This design was run with a modified .lib file in place of the original IHP SG13G2 PDK's. Gate delays, capacitances and power were changed (see the excerpt below), so these are not the results of the original IHP SG13G2. The PDK's .lef, .gds and wire RC files are unchanged.

### src/rtl/seq_shifter.sv
// seq_shifter: multi-cycle sequential shifter for the npc datapath.
// Each clock applies one single-bit shift or rotate step. The step repeats
// shamt times between a valid/ready request port and a valid/ready response port.
// It is a low-area alternative to the combinational barrel shifter.
module seq_shifter #(
  parameter int WIDTH   = 8,
  parameter int SHAMT_W = 3
) (
  input  logic               clk,
  input  logic               rst,
  input  logic               in_valid,
  output logic               in_ready,
  input  logic [WIDTH-1:0]   in_data,
  input  logic [SHAMT_W-1:0] in_shamt,
  input  logic [2:0]         in_op,
  output logic               out_valid,
  input  logic               out_ready,
  output logic [WIDTH-1:0]   out_data,
  output logic               busy
);

  // Operation encodings. Codes 101..111 all mean PASS.
  localparam logic [2:0] OP_SLL = 3'b000;
  localparam logic [2:0] OP_SRL = 3'b001;
  localparam logic [2:0] OP_SRA = 3'b010;
  localparam logic [2:0] OP_ROR = 3'b011;
  localparam logic [2:0] OP_ROL = 3'b100;

  typedef enum logic [1:0] {
    IDLE  = 2'd0,
    SHIFT = 2'd1,
    DONE  = 2'd2
  } state_t;

  state_t             state;
  logic [2:0]         op_q;
  logic [SHAMT_W-1:0] cnt;
  logic [WIDTH-1:0]   step_val;

  // One single-bit step of the selected operation, applied to the result register.
  function automatic logic [WIDTH-1:0] step(input logic [2:0] op, input logic [WIDTH-1:0] r);
    logic [WIDTH-1:0] res;
    case (op)
      OP_SLL:  res = {r[WIDTH-2:0], 1'b0};
      OP_SRL:  res = {1'b0, r[WIDTH-1:1]};
      OP_SRA:  res = {r[WIDTH-1], r[WIDTH-1:1]};
      OP_ROR:  res = {r[0], r[WIDTH-1:1]};
      OP_ROL:  res = {r[WIDTH-2:0], r[WIDTH-1]};
      default: res = r;  // PASS: steps are still counted
    endcase
    return res;
  endfunction

  // Next value of the result register while shifting.
  always_comb begin
    step_val = step(op_q, out_data);
  end

  // Control FSM and datapath. The handshake flags are registers kept in step with state.
  // NOTE: sequential state uses non-blocking assignments only. All flops then
  // see the same pre-edge values, which avoids races between always blocks.
  always_ff @(posedge clk or posedge rst) begin
    if (rst) begin
      state     <= IDLE;
      op_q      <= OP_SLL;
      cnt       <= '0;
      out_data  <= '0;
      in_ready  <= 1'b1;
      out_valid <= 1'b0;
      busy      <= 1'b0;
    end else begin
      case (state)
        IDLE: begin
          if (in_valid) begin
            out_data <= in_data;
            op_q     <= in_op;
            cnt      <= in_shamt;
            in_ready <= 1'b0;
            busy     <= 1'b1;
            if (in_shamt == '0) begin
              state     <= DONE;
              out_valid <= 1'b1;
            end else begin
              state <= SHIFT;
            end
          end
        end
        SHIFT: begin
          out_data <= step_val;
          cnt      <= cnt - SHAMT_W'(1);
          if (cnt == SHAMT_W'(1)) begin
            state     <= DONE;
            out_valid <= 1'b1;
          end
        end
        DONE: begin
          // Result is held until the consumer takes it.
          if (out_ready) begin
            state     <= IDLE;
            out_valid <= 1'b0;
            in_ready  <= 1'b1;
            busy      <= 1'b0;
          end
        end
        default: begin
          state     <= IDLE;
          out_valid <= 1'b0;
          in_ready  <= 1'b1;
          busy      <= 1'b0;
        end
      endcase
    end
  end

endmodule

### config.mk
export PLATFORM = ihp-sg13g2
export DESIGN_NAME = seq_shifter
export DESIGN_NICKNAME = d
export VERILOG_FILES = /design/src/rtl/seq_shifter.sv
export SDC_FILE = /design/constraint.sdc
export NUM_CORES = 1
export LEC_CHECK = 0
export BUFFER_PORTS_ARGS = -buffer_cell sg13g2_buf_2
export CORE_AREA = 20 20 86 89
export DETAILED_ROUTE_END_ITERATION = 6
export DIE_AREA = 0 0 106 109
export HOLD_SLACK_MARGIN = 0.15
export LIB_FILES = /design/modified/sg13g2_stdcell_typ_1p20V_25C.lib
export PLACE_DENSITY_LB_ADDON = 0.08
export SYNTH_ARGS = -nofsm -noshare
export SYNTH_HDL_FRONTEND = slang
export SYNTH_SLANG_ARGS = --single-unit
export TNS_END_PERCENT = 100
### constraint.sdc
create_clock -name clk -period 0.8 [get_ports clk]
set_input_delay 0.04 -clock clk [delete_from_list [all_inputs] [get_ports clk]]
set_output_delay 0.04 -clock clk [all_outputs]
set_load 0.005 [all_outputs]
### ihp-sg13g2_excerpts/config.mk
# From ihp-sg13g2/config.mk (excerpt)
# The design's config.mk overrides what is set with ?=.
export DONT_USE_CELLS += \
sg13g2_lgcp_1 \
sg13g2_sighold \
sg13g2_slgcp_1 \
sg13g2_dfrbp_2
export IO_PLACER_V ?= Metal2
export IO_PLACER_H ?= Metal3
export CORE_MARGIN ?= 17.5
export PLACE_DENSITY ?= 0.65
export MIN_ROUTING_LAYER    ?= Metal2
export MAX_ROUTING_LAYER    ?= Metal5
### ihp-sg13g2_excerpts/tech.lef
# From ihp-sg13g2/lef/sg13g2_tech.lef (excerpt)
LAYER Metal1
  TYPE ROUTING ;
  DIRECTION HORIZONTAL ;
  PITCH 0.42 ;
  WIDTH 0.16 ;
END Metal1
LAYER Metal2
  TYPE ROUTING ;
  DIRECTION VERTICAL ;
  PITCH 0.48 ;
  WIDTH 0.20 ;
END Metal2
LAYER Metal3
  TYPE ROUTING ;
  DIRECTION HORIZONTAL ;
  PITCH 0.42 ;
  WIDTH 0.20 ;
END Metal3
LAYER Metal4
  TYPE ROUTING ;
  DIRECTION VERTICAL ;
  PITCH 0.48 ;
  WIDTH 0.20 ;
END Metal4
LAYER Metal5
  TYPE ROUTING ;
  DIRECTION HORIZONTAL ;
  PITCH 0.42 ;
  WIDTH 0.20 ;
END Metal5
# From ihp-sg13g2/lef/sg13g2_stdcell.lef (excerpt)
SITE CoreSite
  CLASS CORE ;
  SIZE 0.48 BY 3.78 ;
END CoreSite
### ihp-sg13g2_excerpts/setRC.tcl
# From ihp-sg13g2/setRC.tcl (excerpt)
# kohm/um and pF/um, for estimates until the routed wires are extracted.
set_layer_rc -layer Metal2 -resistance 2.53519E-03 -capacitance 1.69121E-04
set_layer_rc -layer Metal3 -resistance 1.54329E-03 -capacitance 1.82832E-04
set_layer_rc -layer Metal4 -resistance 6.31424E-04 -capacitance 1.66454E-04
set_layer_rc -layer Metal5 -resistance 6.84051E-04 -capacitance 8.57431E-05
set_wire_rc -signal -resistance 2.07259E-03 -capacitance 1.73072E-04
set_wire_rc -clock -resistance 2.48603E-03 -capacitance 1.44812E-04
### ihp-sg13g2_excerpts/modified/cells.lib
/* modified .lib (not the original values) */
/* Excerpt of the modified library that the flow read. Cells: for some kinds of gate, the type with
   the most total area after synthesis of run 1. Some cells of the worst setup path after layout of
   run 1 are included. Some of that path's arcs have their delay table, with only the index points
   near the path's slews and loads. Where several tables fit an arc's edges, the slowest sets its
   delay; tables that set no delay on this path are left out. Further tables are examples, with
   their first few index points only. Other cells, attributes and tables are omitted. */
/* /design/modified/sg13g2_stdcell_typ_1p20V_25C.lib (modified) */
library (sg13g2_stdcell_typ_1p20V_25C) {
  delay_model : table_lookup;
  capacitive_load_unit (1,pf);
  leakage_power_unit : "1pW";
  time_unit : "1ns";
  voltage_unit : "1V";
  input_threshold_pct_fall : 50;
  input_threshold_pct_rise : 50;
  nom_voltage : 1.2;
  output_threshold_pct_fall : 50;
  output_threshold_pct_rise : 50;
  slew_lower_threshold_pct_fall : 20;
  slew_lower_threshold_pct_rise : 20;
  slew_upper_threshold_pct_fall : 80;
  slew_upper_threshold_pct_rise : 80;
  power_lut_template (POWER_7x7ds1) {
    variable_1 : input_transition_time;
    variable_2 : total_output_net_capacitance;
  }
  lu_table_template (TIMING_DELAY_7x7ds1) {
    variable_1 : input_net_transition;
    variable_2 : total_output_net_capacitance;
  }
  power_lut_template (passive_POWER_7x1ds1) {
    variable_1 : input_transition_time;
  }
  cell (sg13g2_a21o_1) {
    area : 12.7008;
    cell_leakage_power : 397.323;
    pin (X) {
      direction : "output";
      function : "((A1*A2)+B1)";
      timing () {
        related_pin : "A2";
        timing_sense : positive_unate;
        timing_type : combinational;
        when : "!B1";
        cell_rise (TIMING_DELAY_7x7ds1) {
          index_1 ("0.0186, 0.0966");
          index_2 ("0.001, 0.0234, 0.039");
          values ( \
            "0.0525084, 0.0962724, 0.123493", \
            "0.0731048, 0.117132, 0.144351" \
          );
        }
      }
    }
    pin (A1) {
      direction : "input";
      capacitance : 0.00380461;
      rise_capacitance : 0.00379397;
      fall_capacitance : 0.00381527;
    }
    pin (A2) {
      direction : "input";
      capacitance : 0.00393028;
      rise_capacitance : 0.00399195;
      fall_capacitance : 0.00386859;
    }
    pin (B1) {
      direction : "input";
      capacitance : 0.00368428;
      rise_capacitance : 0.00377434;
      fall_capacitance : 0.00359423;
    }
  }
  cell (sg13g2_a221oi_1) {
    area : 14.5152;
    pin (Y) {
      direction : "output";
      function : "!((A1*A2)+(B1*B2)+C1)";
      timing () {
        related_pin : "A2";
        timing_sense : negative_unate;
        timing_type : combinational;
        when : "(A1 * B1 * !B2 * !C1)";
        cell_rise (TIMING_DELAY_7x7ds1) {
          index_1 ("0.0186, 0.0966, 0.174");
          index_2 ("0.001, 0.0234");
          values ( \
            "0.073545, 0.197333", \
            "0.0923106, 0.216878", \
            "0.105059, 0.231398" \
          );
        }
      }
    }
    pin (A1) {
      direction : "input";
      capacitance : 0.00415317;
      rise_capacitance : 0.00411775;
      fall_capacitance : 0.00418859;
    }
    pin (A2) {
      direction : "input";
      capacitance : 0.00420346;
      rise_capacitance : 0.00427106;
      fall_capacitance : 0.00413587;
    }
    pin (B1) {
      direction : "input";
      capacitance : 0.00409434;
      rise_capacitance : 0.00408269;
      fall_capacitance : 0.00410599;
    }
    pin (B2) {
      direction : "input";
      capacitance : 0.00422883;
      rise_capacitance : 0.00431935;
      fall_capacitance : 0.00413832;
    }
    pin (C1) {
      direction : "input";
      capacitance : 0.00399826;
      rise_capacitance : 0.00410672;
      fall_capacitance : 0.0038898;
    }
  }
  cell (sg13g2_and2_1) {
    area : 9.072;
    cell_leakage_power : 260.083;
    pin (X) {
      direction : "output";
      function : "(A*B)";
      timing () {
        related_pin : "A";
        timing_sense : positive_unate;
        timing_type : combinational;
        cell_rise (TIMING_DELAY_7x7ds1) {
          index_1 ("0.0186, 0.0966");
          index_2 ("0.001, 0.0234");
          values ( \
            "0.0338117, 0.0688918", \
            "0.0502285, 0.085805" \
          );
        }
      }
    }
    pin (A) {
      direction : "input";
      capacitance : 0.00294937;
      rise_capacitance : 0.00295147;
      fall_capacitance : 0.00294726;
    }
    pin (B) {
      direction : "input";
      capacitance : 0.0029419;
      rise_capacitance : 0.00300382;
      fall_capacitance : 0.00287998;
    }
  }
  cell (sg13g2_buf_1) {
    area : 7.2576;
    cell_leakage_power : 156.65;
    pin (X) {
      direction : "output";
      function : "A";
    }
    pin (A) {
      direction : "input";
      capacitance : 0.00244446;
      rise_capacitance : 0.00247615;
      fall_capacitance : 0.00241277;
    }
  }
  cell (sg13g2_buf_2) {
    area : 9.072;
    pin (X) {
      direction : "output";
      function : "A";
      timing () {
        related_pin : "A";
        timing_sense : positive_unate;
        timing_type : combinational;
        cell_rise (TIMING_DELAY_7x7ds1) {
          index_1 ("0.0186, 0.0966, 0.174");
          index_2 ("0.001, 0.0468");
          values ( \
            "0.0482187, 0.108534", \
            "0.0804172, 0.141662", \
            "0.10125, 0.163769" \
          );
        }
      }
    }
    pin (A) {
      direction : "input";
      capacitance : 0.0028288;
      rise_capacitance : 0.00287604;
      fall_capacitance : 0.00278156;
    }
  }
  cell (sg13g2_dfrbpq_1) {
    area : 48.9888;
    cell_leakage_power : 1179.29;
    pin (Q) {
      direction : "output";
      function : "IQ";
      timing () {
        related_pin : "CLK";
        timing_sense : non_unate;
        timing_type : rising_edge;
        cell_rise (TIMING_DELAY_7x7ds1) {
          index_1 ("0.0186, 0.0966, 0.174");
          index_2 ("0.001, 0.0234");
          values ( \
            "0.10004, 0.141796", \
            "0.124085, 0.166209", \
            "0.140513, 0.18256" \
          );
        }
      }
    }
    pin (CLK) {
      direction : "input";
      capacitance : 0.00299125;
      rise_capacitance : 0.0032069;
      fall_capacitance : 0.00273967;
      internal_power () {
        rise_power (passive_POWER_7x1ds1) {
          index_1 ("0.0186, 0.0966");
          values ( \
            "0.0153551, 0.0148181" \
          );
        }
      }
    }
    pin (D) {
      direction : "input";
      capacitance : 0.00153319;
      rise_capacitance : 0.00152229;
      fall_capacitance : 0.0015441;
    }
    pin (RESET_B) {
      direction : "input";
      capacitance : 0.00549359;
      rise_capacitance : 0.00550432;
      fall_capacitance : 0.00548465;
    }
    ff (IQ,IQN) {
      clear : "RESET_B'";
      clocked_on : "CLK";
      next_state : "D";
    }
  }
  cell (sg13g2_dlygate4sd3_1) {
    area : 16.3296;
    pin (X) {
      direction : "output";
      function : "A";
      timing () {
        related_pin : "A";
        timing_sense : positive_unate;
        timing_type : combinational;
        cell_rise (TIMING_DELAY_7x7ds1) {
          index_1 ("0.0186, 0.0966");
          index_2 ("0.001, 0.0234, 0.039");
          values ( \
            "0.296744, 0.363741, 0.402306", \
            "0.331675, 0.398705, 0.437201" \
          );
        }
      }
    }
    pin (A) {
      direction : "input";
      capacitance : 0.00162189;
      rise_capacitance : 0.00160181;
      fall_capacitance : 0.00164198;
    }
  }
  cell (sg13g2_inv_1) {
    area : 5.4432;
    cell_leakage_power : 79.384;
    pin (Y) {
      direction : "output";
      function : "!(A)";
      timing () {
        related_pin : "A";
        timing_sense : negative_unate;
        timing_type : combinational;
        cell_fall (TIMING_DELAY_7x7ds1) {
          index_1 ("0.0186, 0.0966, 0.174");
          index_2 ("0.001, 0.0234, 0.039");
          values ( \
            "0.0109361, 0.0396815, 0.0586344", \
            "0.0218263, 0.0648175, 0.0855151", \
            "0.0277237, 0.0835423, 0.107895" \
          );
        }
      }
    }
    pin (A) {
      direction : "input";
      capacitance : 0.00389973;
      rise_capacitance : 0.00397011;
      fall_capacitance : 0.00382937;
    }
  }
  cell (sg13g2_mux2_1) {
    area : 18.144;
    cell_leakage_power : 352.265;
    pin (X) {
      direction : "output";
      function : "(!S*A0)+(S*A1)";
      timing () {
        related_pin : "A0";
        timing_sense : positive_unate;
        timing_type : combinational;
        cell_rise (TIMING_DELAY_7x7ds1) {
          index_1 ("0.0186, 0.0966, 0.174");
          index_2 ("0.001, 0.0234");
          values ( \
            "0.068431, 0.1296", \
            "0.0991918, 0.160649", \
            "0.120124, 0.182355" \
          );
        }
      }
    }
    pin (A0) {
      direction : "input";
      capacitance : 0.00400399;
      rise_capacitance : 0.00406513;
      fall_capacitance : 0.00394284;
    }
    pin (A1) {
      direction : "input";
      capacitance : 0.00415384;
      rise_capacitance : 0.00421474;
      fall_capacitance : 0.00409294;
    }
    pin (S) {
      direction : "input";
      capacitance : 0.00727245;
      rise_capacitance : 0.00733909;
      fall_capacitance : 0.0072058;
    }
  }
  cell (sg13g2_nand3b_1) {
    area : 12.7008;
    cell_leakage_power : 226;
    pin (Y) {
      direction : "output";
      function : "!(!A_N*B*C)";
      timing () {
        related_pin : "A_N";
        timing_sense : positive_unate;
        timing_type : combinational;
        cell_rise (TIMING_DELAY_7x7ds1) {
          index_1 ("0.0186, 0.0966, 0.174");
          index_2 ("0.001, 0.0234");
          values ( \
            "0.0285521, 0.06214", \
            "0.0459404, 0.0798574", \
            "0.0569832, 0.09113" \
          );
        }
      }
    }
    pin (A_N) {
      direction : "input";
      capacitance : 0.00291155;
      rise_capacitance : 0.0029508;
      fall_capacitance : 0.00287229;
    }
    pin (B) {
      direction : "input";
      capacitance : 0.00389475;
      rise_capacitance : 0.00403321;
      fall_capacitance : 0.00375627;
    }
    pin (C) {
      direction : "input";
      capacitance : 0.00391669;
      rise_capacitance : 0.00407561;
      fall_capacitance : 0.00375777;
    }
  }
  cell (sg13g2_nor2b_1) {
    area : 9.072;
    cell_leakage_power : 283.962;
    pin (Y) {
      direction : "output";
      function : "!(A+!B_N)";
      timing () {
        related_pin : "B_N";
        timing_sense : positive_unate;
        timing_type : combinational;
        cell_rise (TIMING_DELAY_7x7ds1) {
          index_1 ("0.0186, 0.0966");
          index_2 ("0.001, 0.0234");
          values ( \
            "0.0424155, 0.119887", \
            "0.0622031, 0.139821" \
          );
        }
      }
      internal_power () {
        related_pin : "B_N";
        rise_power (POWER_7x7ds1) {
          index_1 ("0.0186, 0.0966, 0.174");
          index_2 ("0.001, 0.0234, 0.039");
          values ( \
            "0.00419121, 0.00435187, 0.0043404", \
            "0.0040955, 0.00430116, 0.00439115", \
            "0.00406347, 0.00425236, 0.00425892" \
          );
        }
      }
    }
    pin (A) {
      direction : "input";
      capacitance : 0.00277731;
      rise_capacitance : 0.00284751;
      fall_capacitance : 0.0027071;
    }
    pin (B_N) {
      direction : "input";
      capacitance : 0.00215263;
      rise_capacitance : 0.00218132;
      fall_capacitance : 0.00212395;
    }
  }
  cell (sg13g2_o21ai_1) {
    area : 9.072;
    cell_leakage_power : 314.067;
    pin (Y) {
      direction : "output";
      function : "!((A1+A2)*B1)";
      timing () {
        related_pin : "A1";
        timing_sense : negative_unate;
        timing_type : combinational;
        cell_rise (TIMING_DELAY_7x7ds1) {
          index_1 ("0.0186, 0.0966, 0.174");
          index_2 ("0.001, 0.0234, 0.039");
          values ( \
            "0.0594889, 0.199028, 0.294576", \
            "0.08486, 0.227868, 0.323668", \
            "0.101357, 0.252551, 0.348701" \
          );
        }
      }
      internal_power () {
        related_pin : "B1";
        rise_power (POWER_7x7ds1) {
          index_1 ("0.0186, 0.0966");
          index_2 ("0.001, 0.0234, 0.039");
          values ( \
            "0.00165709, 0.00215961, 0.00215215", \
            "0.00150703, 0.00192866, 0.00196679" \
          );
        }
      }
    }
    pin (A1) {
      direction : "input";
      capacitance : 0.00458531;
      rise_capacitance : 0.00471128;
      fall_capacitance : 0.00445933;
    }
    pin (A2) {
      direction : "input";
      capacitance : 0.00454322;
      rise_capacitance : 0.00479745;
      fall_capacitance : 0.00428898;
    }
    pin (B1) {
      direction : "input";
      capacitance : 0.0043651;
      rise_capacitance : 0.00448748;
      fall_capacitance : 0.00424271;
    }
  }
  cell (sg13g2_or2_1) {
    area : 9.072;
    cell_leakage_power : 216.003;
    pin (X) {
      direction : "output";
      function : "(A+B)";
      timing () {
        related_pin : "A";
        timing_sense : positive_unate;
        timing_type : combinational;
        cell_rise (TIMING_DELAY_7x7ds1) {
          index_1 ("0.0186, 0.0966");
          index_2 ("0.001, 0.0234");
          values ( \
            "0.0518574, 0.112554", \
            "0.086048, 0.147226" \
          );
        }
      }
    }
    pin (A) {
      direction : "input";
      capacitance : 0.00229594;
      rise_capacitance : 0.00228715;
      fall_capacitance : 0.00230472;
    }
    pin (B) {
      direction : "input";
      capacitance : 0.00213632;
      rise_capacitance : 0.00218453;
      fall_capacitance : 0.0020881;
    }
  }
}
# results with the modified .lib
# Use of the excerpt's cells after synthesis of run 1
# synth_cell_usage
lib_cell	count	total_area_um2
dfrbpq_1	19	930.8
o21ai_1	16	145.2
nor2b_1	15	136.1
mux2_1	6	108.9
a21o_1	8	101.6
nand3b_1	8	101.6
inv_1	7	38.1
buf_1	5	36.3
and2_1	3	27.2
or2_1	2	18.1
a221oi_1	1	14.5
buf_2	1	9.1
types not in the excerpt (8)	47	399.1
all cells	138	2066.6

# Cell delays on the worst setup path of the routed design of run 1
# With extracted wires. A load is pins plus wire; the timer also models wire resistance, so a delay can differ from the table's value at that load.
# layout_path_start
path_type	input port to flip-flop
input_arrival_ns	0.0400
# layout_path_arcs
lib_cell	pins	edge_in_out	input_wire_delay_ns	input_transition_ns	fanout	load_pF	arc_delay_ns
dlygate4sd3_1	A->X	rise->rise	0.0001	0.0002	1	0.0057	0.3025
buf_2	A->X	rise->rise	0.0001	0.0377	5	0.0290	0.0928
inv_1	A->Y	rise->fall	0.0005	0.0590	2	0.0103	0.0316
a221oi_1	A2->Y	fall->rise	0.0001	0.0244	3	0.0110	0.1302
buf_2	A->X	rise->rise	0.0001	0.1233	7	0.0284	0.1242
nor2b_1	B_N->Y	rise->rise	0.0005	0.0596	1	0.0053	0.0676
a21o_1	A2->X	rise->rise	0.0000	0.0356	1	0.0023	0.0596
# layout_capture
arrival_time_ns	0.8499
t_required_ns	0.9036
slack_ns	0.0536

# results with the modified .lib
==> flow_summary_export.csv, run 1 <==
group,metric,value,unit
sta,finalClockSkew,0.009362,ns
worst_setup_path,cp-end-kind,"flop",
global_route,antenna_violations_before_repair,0,
floorplan,pin_count,29,
detailed_routing,vias_per_cell,5.551,
floorplan,floorplan.core_area,0.004226,mm2
worst_setup_path,timing_worst_setup_path_type,"input port to flop",
placement,place_hpwl,3256,um
sta,finalCritPeriodShare,93.29,%
logic_synthesis,syn-instance-count,138,
detailed_routing,detail_route.wirelength,4304,um
placement,gpl.final_weighted_congestion,0.4836,
logic_synthesis,postSynthAreaPerCell,14.98,um2
floorplan,floorplan.initialDensity,48.91,%
sta,fin_worst_hold_slack,0.1850,ns
cts,tritoncts.num_buffers,5,
layout,nFillCells,233,
logic_synthesis,synth-main-ff-cell,"sg13g2_dfrbpq_1",
cts,clkTransAtPathRegs,0.05,ns
logic_synthesis,synthDominantCellAreaShare,45.04,%
cts,ctsHtreeMaxLevel,2,
power,power.density,2074,mW/mm2
sta,max_slew_headroom_at_the_worst_pin,92.30,%
cts,cts_tree,"done",
placement,place_area,0.002370,mm2
global_route,first_pass_grt_wire_length,6883,um
logic_synthesis,postSynthRegisterBits,19,
detailed_routing,initialDrtViolationCount,57,
flow_run,drv_cap,0,
layout,final_cell_count_no_fill,198,
logic_synthesis,synth_top_cells_by_count,"19 x sg13g2_dfrbpq_1, 16 x sg13g2_o21ai_1, 15 x sg13g2_nor2b_1",
cts,worst_skew_pair.late_latency,0.18,ns
worst_setup_path,cp_max_fo,7,
cts,library_cell_used_as_clock_root_buffer,"sg13g2_buf_2",
placement,numPortBuffers,28,
global_route,grt_max_degree,9,
worst_hold_path,hold_class,"flop to flop",
logic_synthesis,synth_nets,156,
layout,proportion_of_layout_cells_with_a_drive_suffix_above_1,17.68,%
logic_synthesis,synth_area_leader_cell,"sg13g2_dfrbpq_1",
cts,cts.sink_count,19,
detailed_routing,post-route-drc-count,0,
detailed_routing,route.detailed.wl_per_inst,21.74,um
sta,hold_violations,0,
worst_setup_path,cp-start-kind,"input port",
placement,post-place-cells,174,
global_route,number_of_global_route_vias_before_repair,1141,
sta,sum_of_negative_setup_slack,0,ns
global_route,tot_gr_track_use,5.387,%
floorplan,dieHeight,109,um
sta,finalCriticalPeriod,0.7464,ns
detailed_routing,detailroute.via_count,1099,
detailed_routing,postRouteAntennaNets,0,
sta,worst_slew_pin_slew,0.1930,ns
floorplan,well_tap_cells,0,
logic_synthesis,synth.most_common_cell,"sg13g2_dfrbpq_1",
worst_setup_path,r2r_setup_slk,0.08,ns
logic_synthesis,syn-cell-area,0.002067,mm2
floorplan,floorplan.die.width,106,um
worst_hold_path,hold_depth,2,
worst_setup_path,cp_data_required_time,0.90,ns
power,ir_drop,14.90,mV
sta,setup_viol,0,
layout,area_growth,31.17,%
worst_setup_path,critical_path_arrival,0.85,ns
power,report.power.total,5.622,mW
sta,max_freq,1340,MHz
worst_setup_path,worst_r2r_endpoint,"out_data[2]",
floorplan,placement_rows,17,
sta,rsz0062_at_grt,"no",
logic_synthesis,ys_top_cells_by_area,"sg13g2_dfrbpq_1 45%, sg13g2_o21ai_1 7.0%, sg13g2_nor2b_1 6.6%",
global_route,overflow,0,
logic_synthesis,synthesis_warnings,1,
sta,drv_fanout,0,
logic_synthesis,synth_cell_type_count,20,
sta,slew_viol_final,0,
layout,finish.instance_area,0.002711,mm2
floorplan,die-area,0.01155,mm2
logic_synthesis,ys_seq_area_share,45.04,%
cts,clock_tree.buffer_depth,2,
worst_hold_path,hold_path.startpoint,"out_valid",
worst_hold_path,whs_endpoint,"out_valid",
worst_setup_path,r2r_cell_count,5,
worst_setup_path,ff_to_ff_start,"op_q[0]",
power,static_leakage,163.1,nW
layout,antenna_cells,0,
outcome,outcome,"finished, final reports clean",
detailed_routing,drt_pass1_iterations,4,
layout,fin_nets,217,
## state kept, by name, indices dropped and copies added, names as in the netlist
register / count
cnt: 3
busy: 1
out_data: 8
state: 2
out_valid: 1
in_ready: 1
op_q: 3
## layer usage
metal | up-vias | track usage (%) | routed length, um
Metal5 | - | 0 | 0
Metal4 | 0 | 0.04087 | 62
Metal3 | 10 | 8.059 | 1801
Metal2 | 485 | 14.10 | 2440
Metal1 | 604 | - | -
## cell type report
| class | count | area (um2) | share of cell area (%) |
|---|---|---|---|
| Inverter | 7 | 38.10 | 1.406 |
| Clock buffer | 6 | 54.43 | 2.008 |
| Multi-Input combinational cell | 105 | 1038 | 38.29 |
| Timing Repair Buffer | 61 | 649.6 | 23.96 |
| Sequential cell | 19 | 930.8 | 34.34 |
## where the power goes
group	internal (mW)	switching [mW]	total, mW
clock network	0.221	0.228	0.450
logic	1.18	0.952	2.13
registers	2.70	0.342	3.04
total	4.10	1.52	5.62
## worst max path at each step
stage | from | end | slack [ns] | cells after the start
5_1_grt | op_q[0] | out_data[3] | 0.02 | 5
3_5_place_dp | op_q[0] | out_data[6] | 0.03 | 5
3_3_place_gp | op_q[0] | out_data[6] | 0.05 | 5
4_1_cts | op_q[0] | out_data[2] | 0.02 | 5
2_1_floorplan | op_q[0] | out_data[1] | 0.05 | 6
6_report | in_valid | out_data[2] | 0.05 | 7
## what timing repair did
action / CTS / global route
resized for setup: 0 / 1
hold buffers: 16 / 1
setup buffers: 0 / 1
hold endpoints to repair: 21 / 8
endpoints found under the setup margin: 0 / 6
## logic make-up after synthesis
group / count (synthesis) / share of synthesized area [%]
muxes: 6 / 5.268
buffers and inverters: 14 / 4.741
DFF: 19 / 45.04
and+or+nand+nor: 63 / 27.39
AOI/OAI and AO/OA: 36 / 17.56
## stage by stage
stage                     worst slack (ns)  util (%)
final                              0.05365     64.15
after global routing               0.01751     64.15
after CTS                          0.02062     63.55
after detailed placement           0.02782     56.08
after global placement             0.05311     56.08
after floorplan                    0.05109         -
## worst max-delay path, cell delays in order
cell and delay [ns]:
sg13g2_dlygate4sd3_1 0.30, sg13g2_buf_2 0.09, sg13g2_inv_1 0.03, sg13g2_a221oi_1 0.13, sg13g2_buf_2 0.12, sg13g2_nor2b_1 0.07
sg13g2_a21o_1 0.06
## layout by cell type (no fill, tap or decap)
master / instances
sg13g2_nor2_1: 13
sg13g2_buf_1: 15
sg13g2_inv_1: 7
sg13g2_nand2_1: 6
sg13g2_dfrbpq_1: 19
sg13g2_a221oi_1: 1
sg13g2_nand3b_1: 8
sg13g2_nand3_1: 9
sg13g2_nand2b_1: 5
sg13g2_a21oi_1: 10
sg13g2_buf_2: 35
sg13g2_a22oi_1: 1
sg13g2_dlygate4sd3_1: 17
sg13g2_mux2_1: 6
sg13g2_or2_1: 2
sg13g2_a21o_1: 8
sg13g2_nor2b_1: 15
sg13g2_o21ai_1: 16
sg13g2_nor3_1: 2
sg13g2_and2_1: 3
Note: power is estimated with default switching activity, not from simulation.
==> run 2, diff against run 1 <==
==> constraint.sdc (replaced) <==
create_clock -name clk -period 0.8 [get_ports clk]
set_input_delay 0.12 -clock clk [delete_from_list [all_inputs] [get_ports clk]]
set_output_delay 0.12 -clock clk [all_outputs]
set_load 0.005 [all_outputs]
# results with the modified .lib
==> flow_summary_export.csv, run 2 (synthesized netlist as in run 1, its figures left out) <==
group,metric,value,unit
outcome,outcome,"finished, final reports clean",
detailed_routing,initialDrtViolationCount,111,
sta,finalCriticalPeriod,0.7415,ns
cts,library_cell_used_as_clock_root_buffer,"sg13g2_buf_2",
power,ir_drop,18.95,mV
detailed_routing,post-route-drc-count,0,
power,report.power.total,5.659,mW
layout,registers.top_by_ff_count,"out_data",
worst_setup_path,timing_worst_setup_path_type,"flop to flop",
cts,tritoncts.num_buffers,5,
layout,finish.instance_area,0.002684,mm2
floorplan,floorplan.die.width,106,um
worst_setup_path,ff_to_ff_start,"op_q[0]",
placement,post-place-cells,174,
sta,max_freq,1349,MHz
layout,most-common-layout-cells,"38 x sg13g2_buf_2, 19 x sg13g2_dfrbpq_1, 16 x sg13g2_o21ai_1",
worst_setup_path,cp-end-kind,"flop",
sta,sum_of_negative_setup_slack,0,ns
sta,fin_worst_hold_slack,0.1574,ns
sta,rsz0062_at_grt,"no",
detailed_routing,vias_per_cell,5.888,
cts,ctsHtreeMaxLevel,2,
placement,numPortBuffers,28,
global_route,number_of_global_route_vias_before_repair,1188,
layout,largest_registers,"out_data x8, cnt x3, op_q x3",
layout,final_cell_count_no_fill,196,
cts,worst_skew_pair.late_latency,0.17,ns
floorplan,well_tap_cells,0,
cts,cts.sink_count,19,
power,static_leakage,165.9,nW
worst_setup_path,r2r_setup_slk,0.06,ns
worst_setup_path,cp_data_required_time,0.90,ns
worst_setup_path,worst_path_max_delay_cell,"sg13g2_dfrbpq_1",
placement,place_ws,0.01412,ns
sta,finalCritPeriodShare,92.69,%
worst_setup_path,critical_path_arrival,0.84,ns
power,power.density,2109,mW/mm2
layout,largest_register_ffs,8,
detailed_routing,drt_pass1_iterations,4,
floorplan,pin_count,29,
floorplan,placement_rows,17,
sta,drv_fanout,0,
cts,cts_tree,"done",
floorplan,die-area,0.01155,mm2
sta,max_slew_headroom_at_the_worst_pin,92.79,%
sta,setup_viol,0,
layout,antenna_cells,0,
global_route,overflow,0,
detailed_routing,detail_route.wirelength,4442,um
layout,most_common_cell_after_layout_fill_and_taps_aside,"sg13g2_buf_2",
layout,nFillCells,238,
placement,gpl.final_weighted_congestion,0.4831,
sta,slew_viol_final,0,
worst_setup_path,cp_max_fo,7,
layout,fin_nets,215,
flow_run,drv_cap,0,
worst_setup_path,cp-start-kind,"flop",
placement,place_area,0.002373,mm2
worst_hold_path,hold_path.startpoint,"in_valid",
cts,clkTransAtPathRegs,0.06,ns
worst_setup_path,critical_path.cell_chain,"or2_1 -> a221oi_1 -> buf_2 -> nor2b_1 -> a21o_1",
global_route,tot_gr_track_use,5.621,%
sta,finalWorstSetupSlack,0.05851,ns
global_route,first_pass_grt_wire_length,7156,um
floorplan,dieHeight,109,um
cts,clock_tree.buffer_depth,2,
placement,place_hpwl,3345,um
worst_hold_path,hold_class,"input port to flop",
floorplan,floorplan.initialDensity,48.91,%
layout,area_growth,29.85,%
layout,proportion_of_layout_cells_with_a_drive_suffix_above_1,19.39,%
sta,finalClockSkew,0.005711,ns
worst_setup_path,worst_path_largest_cell_delay,0.14,ns
detailed_routing,detailroute.via_count,1154,
detailed_routing,route.detailed.wl_per_inst,22.66,um
detailed_routing,postRouteAntennaNets,0,
global_route,grt_max_degree,9,
worst_setup_path,crit_path_start,"op_q[0]",
layout,postLayoutCoreUtil,63.50,%
global_route,antenna_violations_before_repair,0,
sta,worst_slew_pin_slew,0.1808,ns
floorplan,floorplan.core_area,0.004226,mm2
sta,hold_violations,0,
==> run 2: changes by cell type in the layout (fill, tap and decap cells not counted) <==
cell and change:
sg13g2_buf_2 +3, sg13g2_buf_1 -3, sg13g2_dlygate4sd3_1 -2
==> run 2: cell type report <==
cell class	count	area (um2)	area share (%)
clock buffer	6	54.43	2.028
sequential	19	930.8	34.69
timing repair buffer	59	622.3	23.19
inverter	7	38.10	1.420
multi-input combinational	105	1038	38.67
==> run 2: worst paths after layout <==
check	endpoint	depth (start not counted)
setup / recovery	out_data[3]	5
hold / removal	cnt[0]	4
setup reg to reg	out_data[3]	5
hold reg to reg	out_valid	2
max in group asynchronous	out_data[5]	4
min in group asynchronous	out_valid	3
==> run 2: timing repair <==
item	4_1_cts	5_1_grt
setup buffers	0	1
hold buffers	14	1
hold endpoints to repair	19	1
resized for setup	0	2
endpoints found under the setup margin	0	6
==> run 2: layer usage <==
| metal | wire, um | GRT usage [%] | share of wire (%) | up-vias |
|---|---|---|---|---|
| Metal5 | 23 | 0 | 0.52 | - |
| Metal4 | 100 | 0.1635 | 2.3 | 2 |
| Metal3 | 1830 | 8.219 | 41 | 34 |
| Metal2 | 2488 | 14.83 | 56 | 517 |
| Metal1 | - | - | - | 601 |
==> run 2: critical path, delay by kind of cell, from the launching register on <==
kind	cells	cell delay, ns
buffers and inverters	1	0.12
DFF	1	0.14
AOI/OAI and AO/OA	2	0.20
and+or+nand+nor	2	0.21
==> run 2: power by group <==
part	switching [mW]	internal, mW
Clock	0.224	0.222
Combinational	0.975	1.18
Sequential	0.358	2.70
